### src/rtl/cpu_pkg.sv
// Shared CPU datapath constants and types.
// Every datapath block takes its default data width from here.
package cpu_pkg;

    localparam int unsigned DATA_W = 16;

    typedef logic [DATA_W-1:0] data_t;

endpackage : cpu_pkg

### src/rtl/mux_2to1_core.sv
// Purely combinational 2:1 selector.
// Only a select of logic 1 picks in1. Any other select value (0, X or Z) falls back to in0.
module mux_2to1_core
    import cpu_pkg::*;
#(
    parameter int unsigned WIDTH = DATA_W
) (
    input  logic [WIDTH-1:0] in0,
    input  logic [WIDTH-1:0] in1,
    input  logic             select,
    output logic [WIDTH-1:0] y
);

    // The default-then-override form keeps an unknown select from merging X into y.
    always_comb begin
        y = in0;
        if (select) begin
            y = in1;
        end
    end

endmodule : mux_2to1_core

### src/rtl/mux_2to1.sv
// 2:1 datapath selector with a zero-latency result and a registered, valid-qualified result.
// It feeds register-file write-back and the ALU operand paths.
module mux_2to1
    import cpu_pkg::*;
#(
    parameter int unsigned      WIDTH     = DATA_W,
    parameter logic [WIDTH-1:0] RST_VALUE = '0
) (
    input  logic             clk,
    input  logic             rst,
    input  logic [WIDTH-1:0] in0,
    input  logic [WIDTH-1:0] in1,
    input  logic             select,
    input  logic             in_valid,
    output logic [WIDTH-1:0] out_comb,
    output logic [WIDTH-1:0] out,
    output logic             out_valid
);

    logic [WIDTH-1:0] sel_y;
    logic [WIDTH-1:0] out_d;
    logic [WIDTH-1:0] out_q;
    logic             valid_d;
    logic             valid_q;

    mux_2to1_core #(
        .WIDTH (WIDTH)
    ) u_core (
        .in0    (in0),
        .in1    (in1),
        .select (select),
        .y      (sel_y)
    );

    // out keeps its last captured value on idle cycles; out_valid only marks fresh captures.
    always_comb begin
        out_d   = out_q;
        valid_d = in_valid;
        if (in_valid) begin
            out_d = sel_y;
        end
    end

    always_ff @(posedge clk) begin
        if (rst) begin
            out_q   <= RST_VALUE;
            valid_q <= 1'b0;
        end else begin
            out_q   <= out_d;
            valid_q <= valid_d;
        end
    end

    assign out_comb  = sel_y;
    assign out       = out_q;
    assign out_valid = valid_q;

endmodule : mux_2to1

### config.mk
export PLATFORM = asap7
export DESIGN_NAME = mux_2to1
export DESIGN_NICKNAME = d
export VERILOG_FILES = /design/src/rtl/cpu_pkg.sv /design/src/rtl/mux_2to1_core.sv /design/src/rtl/mux_2to1.sv
export SDC_FILE = /design/constraint.sdc
export NUM_CORES = 1
export LEC_CHECK = 0
export ABC_AREA = 0
export BUFFER_PORTS_ARGS = -buffer_cell BUFx2_ASAP7_75t_R
export CORE_ASPECT_RATIO = 1.2
export CORE_MARGIN = 2
export CORE_UTILIZATION = 46
export CORNER = TC
export CTS_CLUSTER_SIZE = 20
export DETAILED_ROUTE_END_ITERATION = 16
export GPL_ROUTABILITY_DRIVEN = 0
export GPL_TIMING_DRIVEN = 0
export PLACE_DENSITY = 0.86
export SKIP_CTS_REPAIR_TIMING = 1
export SLEW_MARGIN = 15
export SYNTH_ARGS = -nofsm -noshare
export SYNTH_HDL_FRONTEND = slang
export SYNTH_SLANG_ARGS = --single-unit
export TNS_END_PERCENT = 30
### constraint.sdc
# times in ps, capacitances in fF
create_clock -name clk -period 340 [get_ports clk]
set_input_delay 34 -clock clk [delete_from_list [all_inputs] [get_ports clk]]
set_output_delay 34 -clock clk [all_outputs]
set_load 1 [all_outputs]
Word-level counts from Yosys, hierarchy flattened
Index checks and enable logic that the tools add are counted.
{"block": "word_totals", "output_inout_bits": 33, "ff_bits": 17}
{"block": "op_classes", "muxes": 1}
{"cell": "$mux W16", "n": 1}

Longest topological paths before layout
Gate-level depths: netlist of run 1.
{"block": "logic_depth", "word_depth": 1, "ltp_mapped": 4}

Modules after synthesis
From an unflattened synthesis of run 1, not the netlist that was laid out.
{"block": "hier_totals", "hier_cells": 123, "area_unflattened_um2": 14.055}
{"mod": "mux_2to1", "area_per_inst_um2": 10.789, "cells_each": 88, "instances": 1}
{"mod": "mux_2to1_core", "area_per_inst_um2": 3.266, "cells_each": 35, "instances": 1}

Worst setup path after synthesis of run 1
OpenSTA, ideal clock, no wires.
{"block": "synth_path", "path_kind": "input to register", "startpoint": "input port in_valid", "endpoint": "register out_q[10], in the netlist out[10]", "path_stages": 4, "slack_ps": 183.4, "path_buffers": 2, "required_ps": 322.0, "arrival_ps": 138.6, "cell_sequence": "BUFx3 INVx1 BUFx2 OA21x2"}
{"element": "start: declaration", "line_no": "mux_2to1.sv:14", "rtl": "input logic in_valid,"}
{"element": "end signal: assignment", "line_no": "mux_2to1.sv:49", "rtl": "out_q <= out_d;"}
{"element": "end: declaration", "line_no": "mux_2to1.sv:22", "rtl": "logic [WIDTH-1:0] out_q;"}
No word-level cell between the ends.

Worst setup path in the final report of run 1
{"block": "layout_path", "startpoint": "input port select", "endpoint": "output port out_comb[0]"}
{"block": "layout_between", "elab_chain_cells": 1}
{"element": "start: declaration", "line_no": "mux_2to1.sv:13", "rtl": "input logic select,"}
{"element": "$mux W16", "line_no": "mux_2to1_core.sv:17", "rtl": "if (select) begin"}
{"element": "end: declaration", "line_no": "mux_2to1.sv:15", "rtl": "output logic [WIDTH-1:0] out_comb,"}
Every way passes these cells.

==> run_results.csv, run 1 <==
group,metric,value,unit
global_route,grt_pass1_vias,1283,
sta,grt_setup_unrepaired,"false",
floorplanning,rows,20,
power_and_ir_drop,peakVddDrop,3.68,mV
floorplanning,core,25.7,sq um
power_and_ir_drop,internal_power,103,uW
sta,drv_slew,0,
cts,path_clk_slew,29,ps
synth,synth_seq_area_share,38.8,%
power_and_ir_drop,clkPwrFrac,21.6,%
route,first_pass_iters,4,
outcome,status,"completed",
hold_path,hp-class,"in2reg",
critical_path,cp_top_family,"buffers and inverters",
synth,synthCells,108,
layout,post-route-cell-area,19.1,sq um
synth,syn_nets,144,
route,drt_iter0_drc,10,
route,post_drt_wl_per_cell,1.78,um
placement,port_buffers,67,
synth,ys_warn_count,1,
floorplanning,start_util,49.8,%
global_route,grt_max_degree,11,
critical_path,start_kind,"primary input",
global_route,grtUsageTotal,5.55,%
global_route,grt_pass1_wl,608,um
synth,synthAdderAreaFrac,0,%
power_and_ir_drop,pwr-share-seq,45.9,%
synth,synth_comb_area_leader,"compound AO/OA/AOI/OAI gates",
critical_path,path_class,"in2out",
floorplanning,dieArea,86.1,sq um
power_and_ir_drop,power.density,7320,mW/mm^2
flow_run,max_cap_viol_count,0,
route,wl_m2,102,um
cts,cts_tree,"done",
route,via_per_inst,5.43,
sta,slew_headroom,83.5,%
synth,synth_xor_area_share,0,%
critical_path,crit_path_max_incr_delay,27,ps
global_route,grt-ovfl-total,0,
critical_path,path_max_fanout,10,
cts,clock-sinks,17,
cts,cts_buffers,3,
floorplanning,io-pin-count,69,
sta,fin_worst_skew,0,ps
layout,multi_input_area,6.31,sq um
power_and_ir_drop,sw_frac_of_total,26.6,%
sta,tightest_slew,52.6,ps
layout,drive_gt1_share,77.1,%
critical_path,cp_slowest_cell,"BUFx2",
sta,finalSetupViolCount,0,
route,detail-route-antenna-nets,0,
power_and_ir_drop,switchingPower,37.2,uW
floorplanning,chipWidth,8.81,um
synth,ys_types,10,
critical_path,crit_chain,"BUFx2 -> BUFx6f -> AND2x2 -> AO21x2 -> BUFx2",
placement,place_area,18.8,sq um
placement,dp_hpwl,341,um
layout,antenna_cells,0,
critical_path,worstSetupEndpointType,"primary output",
sta,tns,0,ps
critical_path,cp_data_arrival_time,156,ps
cts,htree_num_levels,1,
synth,syn-cell-area,12.8,sq um
power_and_ir_drop,p_comb_share,32.5,%
route,drc_errors,0,
route,dr_total_vias,1189,
cts,clock_path_buffers,2,
route,dr_wl_m3,192,um
synth,synth_compound_area_share,37.8,%
critical_path,cpMostUsedCell,"BUFx2",
route,drt_wl_total,390,um
synth,synthSimpleGateAreaFrac,11.6,%
sta,hold_viol,0,
sta,fin_crit_sh,56.0,%
cts,clk_latency,44,ps
sta,timing.fmax,5260,MHz
synth,yosys_register_bits,17,
power_and_ir_drop,power_leakage,0.0167,uW
layout,fillers,174,
layout,nets,216,
critical_path,required,306,ps
critical_path,path_buf_inv,3,
cts,clock-root-buffer,"BUFx2",
floorplanning,dieHeight,9.77,um
layout,seq_area,4.96,sq um
layout,syn_to_final_growth,49.7,%
critical_path,r2r_slack,218,ps
route,wl_m4,42,um
sta,post-route-min-period,190,ps
placement,post-place-ws,150,ps
sta,finalWorstSetupSlack,150,ps
synth,syn_area_per_cell,0.118,sq um
sequential cells by signal (all words and copies together), names as in the netlist:
| signal | flops |
|---|---|
| out | 16 |
| out_valid | 1 |
cell usage after synthesis:
cell type | instances | share of area (%)
AND2x2 | 17 | 12
AO21x1 | 5 | 3.4
AO21x2 | 11 | 8.8
BUFx2 | 3 | 1.7
BUFx3 | 1 | 0.68
BUFx6f | 2 | 2.3
DFFHQNx1 | 17 | 39
INVx1 | 19 | 6.5
INVx3 | 1 | 0.57
OA21x2 | 32 | 26
power by group through the flow:
stage	Sequential [uW]	Clock (uW)	Combinational (uW)
5_1_grt	64.3	33.0	47.8
4_1_cts	64.3	30.7	46.1
6_report	64.2	30.2	45.4
2_1_floorplan	66.5	0	26.8
3_3_place_gp	66.6	0	45.4
3_5_place_dp	66.7	0	45.9
worst min-delay path, stage by stage:
cell and delay [ps]:
BUFx2 15, AO21x1 20, OA21x2 23
cell type report:
class,instances,share of cell area [%]
Buffer,6,3.13
Inverter,20,4.73
Tap cell,40,6.10
Sequential cell,17,25.9
Clock buffer,4,1.53
Multi-Input combinational cell,65,33.0
Timing Repair Buffer,67,25.6
logic make-up (layout without fill, tap and decap cells):
family                 after synthesis  in the layout
and+or+nand+nor                     17             17
buffers and inverters               26             97
AOI/OAI and AO/OA                   48             48
DFF                                 17             17
path summary, 6_finish.rpt:
| kind | endpoint | depth (start not counted) | start |
|---|---|---|---|
| worst max-delay path | out_comb[0] | 5 | select |
| worst min-delay path | out[10] | 3 | in0[10] |
| worst max register to register | out[6] | 3 | out[6] |
| worst min register to register | out[9] | 3 | out[9] |
layer usage:
metal | vias up | GRT usage (%)
M4 | 50 | 2.79
M2 | 563 | 7.90
M3 | 85 | 11.5
M6 | 2 | 0
M7 | - | 0
M1 | 487 | -
M5 | 2 | 5.07
per-stage QoR:
| step | utilization, % | hold slack [ps] | power [uW] | cells |
|---|---|---|---|---|
| 6_report | 74.5 | 29.8 | 140 | 219 |
| 5_1_grt | 74.5 | 26.0 | 145 | 219 |
| 4_1_cts | 74.5 | 28.2 | 141 | 219 |
| 3_5_place_dp | 73.4 | 81.4 | 113 | 215 |
| 3_3_place_gp | 73.4 | 81.5 | 112 | 215 |
| 2_1_floorplan | - | 68.5 | 93.4 | 108 |
cell usage in the layout (no fill, tap or decap):
master    Yosys  routed
BUFx2         3      74
OA21x2       32      32
INVx1        19      19
AND2x2       17      17
DFFHQNx1     17      17
AO21x2       11      11
AO21x1        5       5
BUFx6f        2       2
INVx3         1       1
BUFx3         1       1
Power figures use the tool's default switching activity.
==> run 2, diff against run 1 <==
Settings changed: CORE_UTILIZATION 46 to 42, PLACE_DENSITY 0.86 to 0.8.
Clock period 340 ps to 180 ps, I/O delays scaled along.
==> run 2 against run 1 <==
Routed wire length is 1.5% higher; die area increased by 5.4%; via count fell by 0.76%; sequential share of layout area shrank 0.079 points.
==> run_results.csv, run 2 (synthesized netlist as in run 1, its figures left out) <==
group,metric,value,unit
layout,final_core_util,68.1,%
sta,finalWorstSetupSlack,22.4,ps
floorplanning,io-pin-count,69,
power_and_ir_drop,internal_power,194,uW
sta,fin_worst_skew,0,ps
route,drc_errors,0,
global_route,grt_pass1_vias,1169,
route,drt_iter0_drc,7,
power_and_ir_drop,power.density,13800,mW/mm^2
global_route,grt_pass1_wl,591,um
power_and_ir_drop,sw_frac_of_total,26.7,%
global_route,grt_max_degree,11,
layout,fillers,189,
flow_run,max_cap_viol_count,0,
critical_path,start_kind,"primary input",
hold_path,holdPathEnd,"out[13]",
critical_path,rr_worst_depth,3,
critical_path,required,162,ps
hold_path,hp-class,"in2reg",
sta,finalSetupViolCount,0,
floorplanning,start_util,45.3,%
critical_path,path_class,"in2out",
floorplanning,rows,21,
cts,cts_tree,"done",
critical_path,path_max_fanout,10,
power_and_ir_drop,clkPwrFrac,21.8,%
sta,fin_crit_sh,87.6,%
power_and_ir_drop,switchingPower,70.7,uW
route,first_pass_iters,2,
sta,hold_viol,0,
placement,port_buffers,67,
cts,clock-root-buffer,"BUFx2",
cts,clock-sinks,17,
sta,slew_headroom,83.5,%
floorplanning,dieHeight,10.0,um
route,dr_total_vias,1180,
route,drt_wl_total,396,um
layout,layout_common_cells,"BUFx2 (74), OA21x2 (32), INVx1 (19)",
critical_path,cp_data_arrival_time,140,ps
placement,post-place-ws,10.0,ps
global_route,grt-ovfl-total,0,
critical_path,worstSetupEndpointType,"primary output",
power_and_ir_drop,p_comb_share,32.3,%
floorplanning,dieArea,90.7,sq um
layout,syn_to_final_growth,50.1,%
sta,drv_slew,0,
layout,final_cell_count_no_fill,221,
cts,cts_buffers,3,
route,detail-route-antenna-nets,0,
critical_path,r2r-start,"out[10]",
cts,htree_num_levels,1,
layout,drive_gt1_share,77.1,%
sta,post-route-min-period,158,ps
power_and_ir_drop,pwr-share-seq,45.8,%
placement,dp_hpwl,347,um
global_route,grtUsageTotal,5.35,%
floorplanning,chipWidth,9.03,um
floorplanning,core,28.2,sq um
sta,tightest_slew,52.6,ps
critical_path,r2r-end,"out[10]",
sta,tns,0,ps
cts,path_clk_slew,30,ps
power_and_ir_drop,peakVddDrop,8.77,mV
critical_path,r2r_slack,61,ps
layout,final_common_cell,"BUFx2",
sta,grt_setup_unrepaired,"false",
layout,nets,216,
sta,timing.fmax,6340,MHz
placement,dp_cells,217,
route,via_per_inst,5.34,
hold_path,min_from,"in0[13]",
layout,largest_register_ffs,16,
cts,clk_latency,44,ps
cts,clock_path_buffers,2,
route,post_drt_wl_per_cell,1.79,um
layout,antenna_cells,0,
outcome,status,"completed",
hold_path,min_path_cells,3,
power_and_ir_drop,power_leakage,0.0167,uW
-- run 2: stage by stage --
stage                     total power (uW)  cell area, sq um  hold WS (ps)
final                                  265              19.2          13.1
after global routing                   274              19.2          9.83
after CTS                              267              19.2          11.9
after detailed placement               213              18.9          66.5
after global placement                 212              18.9          65.7
after floorplan                        176              12.8          52.5
-- run 2: final cells by class --
class                   instances  area (sq um)  share of cell area, %
multi-input cells              65          6.31                   32.9
flip-flops and latches         17          4.96                   25.9
repair buffers                 67          4.88                   25.5
well taps                      42          1.22                   6.39
inverters                      20         0.904                   4.71
plain buffers                   6         0.598                   3.12
clock buffers                   4         0.292                   1.52
-- run 2: routing by layer --
metal	share of wire [%]	up-vias	global-route usage (%)	wire length (um)
M1	-	487	-	-
M2	30	559	8.73	119
M3	44	86	10.3	176
M4	10	48	2.35	41
M5	15	0	5.10	60
M6	0	0	0	0
M7	0	-	0	0
-- run 2: power by group through the flow --
stage / sequential [uW] / clock [uW] / combinational [uW]
finish: 121 / 57.7 / 85.6
global route: 122 / 62.4 / 90.2
CTS: 121 / 58.3 / 87.0
detailed placement: 126 / 0 / 86.8
global placement: 126 / 0 / 85.8
floorplan: 126 / 0 / 50.7
-- run 2: worst max-delay path, cell delays in order --
cell and delay [ps]:
BUFx2 27, BUFx6f 26, AND2x2 21, AO21x2 25, BUFx2 20
-- run 2: how the worst max path moves through the flow --
stage,startpoint,slack (ps),end,cells after the start
floorplan,in_valid,39,out[10],4
global placement,rst,11,out[8],5
detailed placement,rst,10,out[5],5
CTS,select,23,out_comb[0],5
global route,select,18,out_comb[1],5
finish,select,22,out_comb[3],5
==> run 3, diff against run 2 <==
Settings changed: ABC_AREA 0 to 1, CORE_UTILIZATION 42 to 47, PLACE_DENSITY 0.8 to 0.81.
==> run 3 against run 2 <==
Synthesized cell count is 60% higher; fmax is 2.1% higher; utilization is 0.78 points lower; global-route usage is 0.62 points lower; synthesized area is 35% higher; flip-flop and latch count stayed put; sequential power hardly changed; critical endpoint is now out[6].
==> run_results.csv, run 3 <==
group,metric,value,unit
outcome,status,"completed",
cts,clock-sinks,17,
synth,synthCells,173,
sta,finalWorstSetupSlack,25.6,ps
placement,port_buffers,66,
global_route,grt_pass1_wl,611,um
synth,synth_top_area_cell,"DFFHQNx1",
route,drt_iter0_drc,3,
sta,tns,0,ps
critical_path,rr_worst_depth,3,
route,first_pass_iters,2,
placement,place_area,23.5,sq um
route,drc_errors,0,
critical_path,r2r-start,"out[0]",
sta,hold_viol,0,
critical_path,cp_data_arrival_time,136,ps
cts,cts_buffers,3,
cts,clk_latency,44,ps
synth,syn-cell-area,17.3,sq um
sta,finalSetupViolCount,0,
synth,synth_seq_area_share,28.7,%
cts,clock-root-buffer,"BUFx2",
layout,antenna_cells,0,
route,via_per_inst,4.71,
layout,syn_to_final_growth,37.6,%
synth,syn_area_per_cell,0.0999,sq um
synth,ys.flop_type,"DFFHQNx1",
hold_path,min_path_cells,3,
floorplanning,io-pin-count,69,
critical_path,worstSetupEndpointType,"primary output",
synth,synth.most_common_cell,"INVx1",
route,drt_wl_total,389,um
global_route,grt_pass1_vias,1352,
layout,nets,280,
cts,path_clk_slew,29,ps
floorplanning,dieArea,101,sq um
power_and_ir_drop,power.density,11800,mW/mm^2
synth,synth_top_area_share,28.7,%
layout,seq_area,4.96,sq um
route,detail-route-antenna-nets,0,
flow_run,max_cap_viol_count,0,
power_and_ir_drop,peakVddDrop,6.60,mV
layout,multi_input_area,8.14,sq um
layout,fillers,216,
floorplanning,rows,24,
cts,cts_tree,"done",
hold_path,holdPathEnd,"out[15]",
layout,largest_register_ffs,16,
synth,yosys_register_bits,17,
synth,ys_types,13,
route,post_drt_wl_per_cell,1.34,um
sta,fin_crit_sh,85.8,%
critical_path,path_class,"reg2out",
critical_path,start_kind,"register",
synth,synthTopCellsByArea,"DFFHQNx1 (29%), NAND2x1 (23%), INVx1 (16%), AOI21x1 (11%), OAI21x1 (11%)",
route,dr_total_vias,1371,
global_route,grt_max_degree,11,
floorplanning,chipWidth,9.53,um
sta,tightest_slew,63.4,ps
hold_path,min_from,"in_valid",
critical_path,r2r_slack,74,ps
layout,post-route-cell-area,23.8,sq um
placement,post-place-ws,32.1,ps
synth,ys_warn_count,1,
sta,drv_slew,0,
layout,drive_gt1_share,34.2,%
sta,fin_worst_skew,0,ps
sta,grt_setup_unrepaired,"false",
global_route,grtUsageTotal,4.73,%
sta,timing.fmax,6480,MHz
sta,post-route-min-period,154,ps
floorplanning,dieHeight,10.6,um
sta,slew_headroom,80.2,%
critical_path,path_max_fanout,2,
placement,dp_hpwl,345,um
critical_path,required,162,ps
floorplanning,start_util,48.9,%
critical_path,startpoint,"out[6]",
hold_path,hp-class,"in2reg",
synth,synthTopCellsByCount,"INVx1 (65), NAND2x1 (46), DFFHQNx1 (17), AOI21x1 (16), OAI21x1 (16)",
critical_path,r2r-end,"out[0]",
cts,clock_path_buffers,2,
power_and_ir_drop,power_leakage,0.0176,uW
synth,syn_nets,209,
layout,final_common_cell,"BUFx2",
sta,timing.hold.ws,2.39,ps
global_route,grt-ovfl-total,0,
cts,htree_num_levels,1,
floorplanning,core,35.3,sq um
layout,layout_common_cells,"BUFx2 (72), INVx1 (65), NAND2x1 (46)",
synth,ys_async_sr_fraction,0,%
## run 3: changes by cell type in the layout (fill, tap and decap cells not counted), moves of 11 or more
cell     before  now
OA21x2       32    0
NAND2x1       0   46
AND2x2       17    1
AOI21x1       0   16
OAI21x1       0   16
AO21x2       11    0
INVx1        19   65
## run 3: layout make-up
| cell class | instances | area share [%] |
|---|---|---|
| multi-input cells | 81 | 34.2 |
| well taps | 48 | 5.89 |
| plain buffers | 8 | 4.78 |
| inverters | 67 | 12.8 |
| flip-flops and latches | 17 | 20.8 |
| repair buffers | 66 | 20.2 |
| clock buffers | 4 | 1.23 |
## run 3: worst max path at each step
stage / endpoint / slack [ps] / cells after the start
CTS: out[6] / 24 / 2
detailed placement: out[10] / 32 / 5
finish: out[6] / 26 / 2
global route: out[7] / 18 / 2
floorplan: out[4] / 53 / 4
global placement: out[10] / 32 / 5
## run 3: through the flow
step           total power [uW]  cells  util, %
3_5_place_dp                229    287     66.5
4_1_cts                     283    291     67.3
2_1_floorplan               192    173        -
5_1_grt                     292    291     67.3
3_3_place_gp                228    287     66.5
6_report                    280    291     67.3
## run 3: logic make-up after synthesis
family          share of synthesized area (%)
simple gates                             25.5
flops                                    28.7
compound gates                           21.6
buf+inv                                  24.2
## run 3: worst max-delay path, stage by stage (launching register included)
cell      delay [ps]
DFFHQNx1          54
INVx1             16
BUFx2             22
## run 3: power by group
part           internal [uW]  switching [uW]  total (uW)  leakage, uW
Clock                   22.7            34.2        56.9     0.000273
Sequential               119            2.20         122      0.00387
Combinational           45.9            55.3         101       0.0135
Total                    188            91.7         280       0.0176
## run 3: per-layer routing
metal	routed length (um)	vias up	GRT usage [%]
M1	-	615	-
M2	119	628	7.95
M3	173	80	9.16
M4	41	48	2.22
M5	54	0	3.93
M6	0	0	0
M7	0	-	0
